### config.mk
export PLATFORM = asap7
export DESIGN_NAME = butterfly_pipe
export DESIGN_NICKNAME = d
export VERILOG_FILES = /design/src/rtl/butterfly_pipe_pkg.sv /design/src/rtl/butterfly_pipe_cmult.sv /design/src/rtl/butterfly_pipe.sv
export SDC_FILE = /design/constraint.sdc
export NUM_CORES = 2
export LEC_CHECK = 0
export BUFFER_PORTS_ARGS = -buffer_cell BUFx4_ASAP7_75t_R
export CORE_MARGIN = 2.5
export CORE_UTILIZATION = 40
export CORNER = BC
export CTS_CLUSTER_DIAMETER = 50
export DETAILED_ROUTE_END_ITERATION = 12
export GPL_TIMING_DRIVEN = 0
export RECOVER_POWER = 25
export SYNTH_ARGS = -nofsm -noshare
export SYNTH_HDL_FRONTEND = slang
export SYNTH_SLANG_ARGS = --single-unit
### constraint.sdc
# times in ps, capacitances in fF
create_clock -name i_clk -period 2170 [get_ports i_clk]
set_clock_uncertainty 15 [all_clocks]
set_input_delay 108.5 -clock i_clk [delete_from_list [all_inputs] [get_ports i_clk]]
set_output_delay 108.5 -clock i_clk [all_outputs]
set_load 1 [all_outputs]
### src/rtl/butterfly_pipe_pkg.sv
// Shared constants and fixed-point helpers for the radix-2 butterfly pipeline.
// Helpers work on 64-bit signed values; callers size-cast in and out.
package butterfly_pipe_pkg;

  localparam int BF_N        = 16;
  localparam int BF_FRAC     = 14;
  localparam int BF_MULT_LAT = 4;

  // Round half up, then arithmetic shift right by sh.
  function automatic logic signed [63:0] round_shr(input logic signed [63:0] x, input int sh);
    if (sh <= 0) return x;
    return (x + (64'sd1 <<< (sh - 1))) >>> sh;
  endfunction

  function automatic logic signed [63:0] sat_clip(input logic signed [63:0] x, input int n);
    logic signed [63:0] hi;
    logic signed [63:0] lo;
    hi = (64'sd1 <<< (n - 1)) - 64'sd1;
    lo = -(64'sd1 <<< (n - 1));
    if (x > hi) return hi;
    if (x < lo) return lo;
    return x;
  endfunction

  function automatic logic sat_hit(input logic signed [63:0] x, input int n);
    return sat_clip(x, n) != x;
  endfunction

endpackage

### src/rtl/butterfly_pipe_cmult.sv
// Pipelined complex multiply P = B * T' (T' = conj T when inverse), rounded to N+2 bits.
// Full-precision sums travel down the pipe; rounding is applied on the way out.
module cmult_pipe
  import butterfly_pipe_pkg::*;
#(
  parameter int N        = BF_N,
  parameter int FRAC     = BF_FRAC,
  parameter int MULT_LAT = BF_MULT_LAT
) (
  input  logic                i_clk,
  input  logic                i_reset,
  input  logic                i_en,
  input  logic                i_valid,
  input  logic signed [N-1:0] i_br,
  input  logic signed [N-1:0] i_bi,
  input  logic signed [N-1:0] i_tr,
  input  logic signed [N-1:0] i_ti,
  input  logic                i_inverse,
  output logic                o_valid,
  output logic signed [N+1:0] o_pr,
  output logic signed [N+1:0] o_pi
);

  logic signed [2*N-1:0] w_rr, w_ii, w_ir, w_ri;
  logic signed [2*N:0]   w_sr, w_si;
  logic signed [2*N:0]   r_sr [MULT_LAT];
  logic signed [2*N:0]   r_si [MULT_LAT];
  logic [MULT_LAT-1:0]   r_valid;

  assign w_rr = i_br * i_tr;
  assign w_ii = i_bi * i_ti;
  assign w_ir = i_bi * i_tr;
  assign w_ri = i_br * i_ti;

  // Conjugating T only flips the sign of the Ti cross terms.
  assign w_sr = i_inverse ? ((2*N+1)'(w_rr) + (2*N+1)'(w_ii)) : ((2*N+1)'(w_rr) - (2*N+1)'(w_ii));
  assign w_si = i_inverse ? ((2*N+1)'(w_ir) - (2*N+1)'(w_ri)) : ((2*N+1)'(w_ir) + (2*N+1)'(w_ri));

  always_ff @(posedge i_clk or posedge i_reset) begin
    if (i_reset) begin
      r_valid <= '0;
      for (int k = 0; k < MULT_LAT; k++) begin
        r_sr[k] <= '0;
        r_si[k] <= '0;
      end
    end else if (i_en) begin
      r_valid[0] <= i_valid;
      r_sr[0]    <= w_sr;
      r_si[0]    <= w_si;
      for (int k = 1; k < MULT_LAT; k++) begin
        r_valid[k] <= r_valid[k-1];
        r_sr[k]    <= r_sr[k-1];
        r_si[k]    <= r_si[k-1];
      end
    end
  end

  assign o_valid = r_valid[MULT_LAT-1];
  assign o_pr    = (N+2)'(round_shr(64'(r_sr[MULT_LAT-1]), FRAC));
  assign o_pi    = (N+2)'(round_shr(64'(r_si[MULT_LAT-1]), FRAC));

endmodule

### src/rtl/butterfly_pipe.sv
// Radix-2 butterfly: C = A + B*T', D = A - B*T', optional halving, saturation and sticky overflow.
// One global enable stalls every stage whenever a valid result is held at the output.
module butterfly_pipe
  import butterfly_pipe_pkg::*;
#(
  parameter int N        = BF_N,
  parameter int FRAC     = BF_FRAC,
  parameter int MULT_LAT = BF_MULT_LAT
) (
  input  logic                i_clk,
  input  logic                i_reset,
  input  logic                i_in_valid,
  output logic                o_in_ready,
  input  logic signed [N-1:0] i_ar,
  input  logic signed [N-1:0] i_ai,
  input  logic signed [N-1:0] i_br,
  input  logic signed [N-1:0] i_bi,
  input  logic signed [N-1:0] i_tr,
  input  logic signed [N-1:0] i_ti,
  input  logic                i_scale,
  input  logic                i_inverse,
  output logic                o_out_valid,
  input  logic                i_out_ready,
  output logic signed [N-1:0] o_cr,
  output logic signed [N-1:0] o_ci,
  output logic signed [N-1:0] o_dr,
  output logic signed [N-1:0] o_di,
  output logic                o_ovf,
  input  logic                i_ovf_clr
);

  logic                w_en;
  logic                w_valid_m;
  logic signed [N+1:0] w_pr, w_pi;
  logic signed [N+1:0] w_a_r, w_a_i;
  logic signed [N+1:0] w_sum    [4];
  logic signed [N+1:0] w_rnd    [4];
  logic signed [N+1:0] w_scaled [4];
  logic signed [N-1:0] w_res    [4];
  logic                w_any_sat;

  logic signed [N-1:0] r_ar_d    [MULT_LAT];
  logic signed [N-1:0] r_ai_d    [MULT_LAT];
  logic [MULT_LAT-1:0] r_scale_d;
  logic                r_out_valid;
  logic signed [N-1:0] r_cr, r_ci, r_dr, r_di;
  logic                r_ovf;

  assign w_en       = !(r_out_valid && !i_out_ready);
  assign o_in_ready = w_en;

  cmult_pipe #(
    .N       (N),
    .FRAC    (FRAC),
    .MULT_LAT(MULT_LAT)
  ) u_cmult (
    .i_clk    (i_clk),
    .i_reset  (i_reset),
    .i_en     (w_en),
    .i_valid  (i_in_valid),
    .i_br     (i_br),
    .i_bi     (i_bi),
    .i_tr     (i_tr),
    .i_ti     (i_ti),
    .i_inverse(i_inverse),
    .o_valid  (w_valid_m),
    .o_pr     (w_pr),
    .o_pi     (w_pi)
  );

  // A and scale ride alongside the multiplier so each result uses its own operands.
  always_ff @(posedge i_clk or posedge i_reset) begin
    if (i_reset) begin
      r_scale_d <= '0;
      for (int k = 0; k < MULT_LAT; k++) begin
        r_ar_d[k] <= '0;
        r_ai_d[k] <= '0;
      end
    end else if (w_en) begin
      r_ar_d[0]    <= i_ar;
      r_ai_d[0]    <= i_ai;
      r_scale_d[0] <= i_scale;
      for (int k = 1; k < MULT_LAT; k++) begin
        r_ar_d[k]    <= r_ar_d[k-1];
        r_ai_d[k]    <= r_ai_d[k-1];
        r_scale_d[k] <= r_scale_d[k-1];
      end
    end
  end

  assign w_a_r = (N+2)'(r_ar_d[MULT_LAT-1]);
  assign w_a_i = (N+2)'(r_ai_d[MULT_LAT-1]);

  always_comb begin
    w_sum[0]  = w_a_r + w_pr;
    w_sum[1]  = w_a_i + w_pi;
    w_sum[2]  = w_a_r - w_pr;
    w_sum[3]  = w_a_i - w_pi;
    w_any_sat = 1'b0;
    for (int k = 0; k < 4; k++) begin
      w_rnd[k]    = w_sum[k] + (N+2)'(1);
      w_scaled[k] = r_scale_d[MULT_LAT-1] ? (w_rnd[k] >>> 1) : w_sum[k];
      w_res[k]    = N'(sat_clip(64'(w_scaled[k]), N));
      w_any_sat   = w_any_sat | sat_hit(64'(w_scaled[k]), N);
    end
  end

  always_ff @(posedge i_clk or posedge i_reset) begin
    if (i_reset) begin
      r_out_valid <= 1'b0;
      r_cr        <= '0;
      r_ci        <= '0;
      r_dr        <= '0;
      r_di        <= '0;
      r_ovf       <= 1'b0;
    end else begin
      if (w_en) begin
        r_out_valid <= w_valid_m;
        if (w_valid_m) begin
          r_cr <= w_res[0];
          r_ci <= w_res[1];
          r_dr <= w_res[2];
          r_di <= w_res[3];
        end
      end
      // A new saturation outranks a simultaneous clear.
      if (w_en && w_valid_m && w_any_sat) r_ovf <= 1'b1;
      else if (i_ovf_clr)                 r_ovf <= 1'b0;
    end
  end

  assign o_out_valid = r_out_valid;
  assign o_cr        = r_cr;
  assign o_ci        = r_ci;
  assign o_dr        = r_dr;
  assign o_di        = r_di;
  assign o_ovf       = r_ovf;

endmodule

Yosys cells after proc, flatten, opt, wreduce, memory -nomap -nowiden --
Cells that the tools add are included.
Word-level totals: register bits 458, logic and storage cells 101
Operators by class: add/subtract/negate cells 14, multipliers 4, magnitude comparators 8, equality and inequality tests 4, muxes and demuxes 36, bitwise gates (word level) 4, reductions and logical operators 7
Operator list (number):
- $mux 64 | 16
- $ne 64x18->1 | 4
- $mul 16x16->32 | 4
- $add 18x2->18 const B | 4
- $gt 18x16->1 const B | 4
- $lt 18x16->1 const B | 4
- $mux 18 | 4
- $add 32x15->32 const B | 2
- $add 32x32->32 | 2
- $mux 32 | 2
- $sub 32x32->32 | 2
- $add 16x18->18 | 2
- $sub 16x18->18 | 2
- $mux 1 | 14
- $logic_and 1x1->1 | 3
- $or 1x1->1 | 3
- $logic_not 1->1 | 2
- $reduce_and 2->1 | 1
- $reduce_bool 2->1 | 1
- $not 1->1 | 1

Logic depth before layout (Yosys ltp) --
depth in word-level cells 15, depth in mapped cells 40, depth with buffers taken out 37

Modules after synthesis --
From an unflattened synthesis, not the netlist that was laid out.
Unflattened totals: cell total of the unflattened synthesis 8135, area, all modules 956.623 µm²
Modules (own cells, without submodules):
- cmult_pipe | times used 1, cells an instance 6481, area each 730.910 µm²
- butterfly_pipe | times used 1, cells an instance 1654, area each 225.713 µm²

Worst setup path before layout --
OpenSTA, ideal clock, no wires.
path kind input-to-reg, start input i_br[1], end register u_cmult.r_si[130] in the netlist's numbering, setup time 14.9 ps, arrival time 1103.7 ps, data required time 2140.1 ps, setup slack 1036.4 ps, stages 38, cell sequence BUFx2 -> BUFx2 -> BUFx2 -> BUFx2 -> AND2x2 -> FAx1 -> INVx1 -> FAx1 -> INVx1 -> AND3x1 -> BUFx3 -> FAx1 -> XOR2x2 -> FAx1 -> OR2x2 -> INVx1 -> NAND3x1 -> NAND2x1 -> [... 2 more ...] -> INVx1 -> XNOR2x2 -> OR3x1 -> OR3x1 -> AO21x1 -> AND4x1 -> OR5x1 -> AOI22x1 -> OR4x1 -> AO21x1 -> AO222x2 -> AND4x1 -> OA31x2 -> AO21x1 -> AO21x1 -> AO21x2 -> OR3x1 -> AND4x2
On the way: longest elaborated chain between the ends 3
RTL lines:
- start: declaration | line butterfly_pipe.sv:16 | input logic signed [N-1:0] i_br,
- $mul 16x16->32 (*) | line butterfly_pipe_cmult.sv:33 | assign w_ri = i_br * i_ti;
- $add 32x32->32 or $sub 32x32->32 (tied branches) | line butterfly_pipe_cmult.sv:37 | assign w_si = i_inverse ? ((2*N+1)'(w_ir) - (2*N+1)'(w_ri)) : ((2*N+1)'(w_ir) + (2*N+1)'(w_ri));
- $mux 32 (*) | line butterfly_pipe_cmult.sv:37
- end signal: indexed assignment | line butterfly_pipe_cmult.sv:53 | r_si[k] <= r_si[k-1];
- end: declaration | line butterfly_pipe_cmult.sv:27 | logic signed [2*N:0] r_si [MULT_LAT];
Every way passes the cells marked *; elsewhere a longest branch is shown, timed or not. A chain may end at the register's enable or synchronous reset.

Worst setup path in the final report --
Same ends and word-level chain as after synthesis.

==> results_dict.tcl <==
set metrics [dict create \
    synth_area_leaders "FAx1 21%, DFFASRHQNx1 14%, AND2x2 11%" \
    cp_slowest_cell "FAx1" \
    grt_pass1_wl_mm 37.0 \
    netlist.area_leader.share_pct 21.0 \
    synth_area_um2 930 \
    yosysWarnings 1 \
    post_drt_wl_per_cell_um 2.80 \
    start_util_pct 40.4 \
    tns_ps 0 \
    grt_overflow 0 \
    route.detailed.drc 0 \
    row_count 177 \
    hold_path.class "reg2reg" \
    wirelength_mm 25.0 \
    drv_cap 0 \
    nNetsFinal 9530 \
    layout-drive-gt1-share_pct 38.4 \
    cts-root-buf "BUFx16f" \
    gp_congestion 0.642 \
    numCtsBuffers 18 \
    grt.total_usage_pct 10.4 \
    postSynthAreaPerCell_um2 0.117 \
    drtIter0Drc 1683 \
    core_um2 2300 \
    die_x_um 53.2 \
    synth_comb_area_leader "adder cells" \
    wl_m3_mm 12.8 \
    end_kind "flip-flop" \
    synth-simple-area-share_pct 23.4 \
    fmax_mhz 806 \
    min_period_ps 1240 \
    drt-m2-wl_mm 8.20 \
    num_vias 66249 \
    synth_compound_area_share_pct 13.3 \
    post_cts_resized 0 \
    max-clock-path-buffers 3 \
    critPathArrivalTime_ps 1269 \
    drv_slew 0 \
    status "finished clean" \
    synth.ff_latch_count 354 \
    drtAntennaViolNets 0 \
    setup_viol 0 \
    htree_num_levels 1 \
    crit_family "adder cells" \
    synth-seq-area-share_pct 14.4 \
    critical_path_class "in2reg" \
    crit_path_max_fanout 10 \
    synth-xor-area-share_pct 13.7 \
    cp-start-kind "primary input" \
    vias_per_cell 7.42 \
    dp_hpwl_mm 21.6 \
    crit_start "i_br[1]" \
    slew_headroom_pct 33.2 \
    grt_start_max_net_pins 61 \
    cpMostUsedCell "FAx1" \
    syn_inst 7941 \
    ys.flop_type "DFFASRHQNx1" \
    clkSlewWorstSetupHoldPaths_ps 15 \
    firstDrtPassIters 6 \
    ios 170 \
    grt_pass1_vias 61807 \
    die-area_um2 2830 \
    cp_num_buf_inv 10 \
    port_buffers 151 \
    cts_sinks 354 \
    synth_top_cell_by_area "FAx1" \
    syn_to_final_growth_pct 5.87 \
    min_from "u_cmult.r_sr[48]$_DFFE_PP0N_" \
    clock_latency_ps 61 \
    yosysUniqueCellTypes 52 \
    r2r-start "u_cmult.r_sr[13]$_DFFE_PP0N_" \
    tightest_slew_ps 214 \
    synthAdderAreaFrac_pct 24.0 \
    critPathRequiredTime_ps 2199 \
    cts_tree "built" \
    timing.final.crit_share_pct 57.1 \
    die_y_um 53.2 \
    grt_setup_unrepaired "no" \
    cpPeakStageDelay_ps 96 \
    async_flop_share_pct 100 \
    postCtsHoldBufs 0 \
    top_layer "M7" \
    cts_setup_buffers 0 \
    hold_violations 0 \
    antenna_cells 0 \
    wl_m4_mm 3.07 \
]
cells by family after synthesis:
kind of cell,after synthesis
other cells,1
fa+ha+maj,1168
flops,354
compound gates,1085
buf+inv,2126
xor+xnor,795
simple gates,2412
cell usage after synthesis, drive strengths merged (28+ instances only):
| cell | n |
|---|---|
| OA21 | 213 |
| OR3 | 145 |
| AOI21 | 246 |
| BUF | 381 |
| AND2 | 1207 |
| OA211 | 77 |
| XOR2 | 242 |
| INV | 1745 |
| MAJ | 213 |
| FA | 955 |
| AND4 | 60 |
| OAI21 | 70 |
| AO32 | 28 |
| NOR2 | 271 |
| XNOR2 | 553 |
| DFFASRHQN | 354 |
| AOI22 | 32 |
| OR4 | 44 |
| AND3 | 181 |
| AO21 | 286 |
| OR2 | 128 |
| NAND2 | 304 |
layer usage:
layer,global-route usage [%],up-vias
M7,0,-
M6,0,4
M5,2.33,10
M4,3.12,434
M3,22.4,3992
M2,22.6,38984
M1,-,22825
path summary, 6_finish.rpt:
check | endpoint | slack, ps | cells past startpoint
min in group asynchronous | o_ci[3]$_DFFE_PP0P_ | 80 | 3
max reg2reg | o_dr[2]$_DFFE_PP0P_ | 1400 | 33
max in group asynchronous | u_cmult.r_sr[86]$_DFFE_PP0N_ | 1718 | 7
max | u_cmult.r_si[130]$_DFFE_PP0N_ | 930 | 39
min | u_cmult.r_sr[15]$_DFFE_PP0N_ | 19 | 1
min reg2reg | u_cmult.r_sr[15]$_DFFE_PP0N_ | 19 | 1
cell type report:
type / instances / area (um2)
Sequential cell: 354 / 134
Clock buffer: 24 / 8.79
Clock inverter: 8 / 0.991
Buffer: 381 / 28.0
Fill cell: 11974 / 1320
Timing Repair Buffer: 158 / 16.4
Tie cell: 354 / 15.5
Inverter: 1745 / 76.3
Tap cell: 443 / 12.9
Multi-Input combinational cell: 5460 / 692
state kept, by name, indices dropped and copies added (netlist names):
signal	count
o_ci	16
u_cmult.r_valid	4
o_ovf	1
o_cr	16
r_ai_d	64
u_cmult.r_si	76
r_scale_d	4
u_cmult.r_sr	76
o_di	16
o_out_valid	1
r_ar_d	64
o_dr	16
placed cells by master (no fill, tap or decap), types with 21 or more instances in the layout:
cell type / count
AND2x2: 1205
AND3x1: 181
AND4x1: 58
AO21x1: 284
AO221x1: 27
AO32x1: 28
AOI211x1: 21
AOI21x1: 246
AOI22x1: 32
BUFx2: 382
BUFx4: 151
DFFASRHQNx1: 354
FAx1: 955
INVx1: 1744
MAJx2: 213
NAND2x1: 304
NAND3x1: 22
NOR2x1: 270
OA211x2: 77
OA21x2: 213
OAI21x1: 70
OR2x2: 128
OR3x1: 143
OR4x1: 42
TIEHIx1: 354
XNOR2x2: 549
XOR2x2: 239
through the flow:
stage / hold slack, ps / setup WS (ps) / cell area, um2 / util [%] / instances
final: 19.5 / 930 / 985 / 42.8 / 8927
after global routing: 20.8 / 891 / 985 / 42.8 / 8927
after CTS: 18.2 / 938 / 986 / 42.8 / 8927
after detailed placement: 23.3 / 876 / 976 / 42.4 / 8895
after global placement: 23.2 / 892 / 974 / 42.3 / 8888
after floorplan: 22.0 / 1036 / 946 / - / 8294
Power is not shown: default switching activity piles up to over one toggle a cycle in this logic, so the estimate is an artifact.
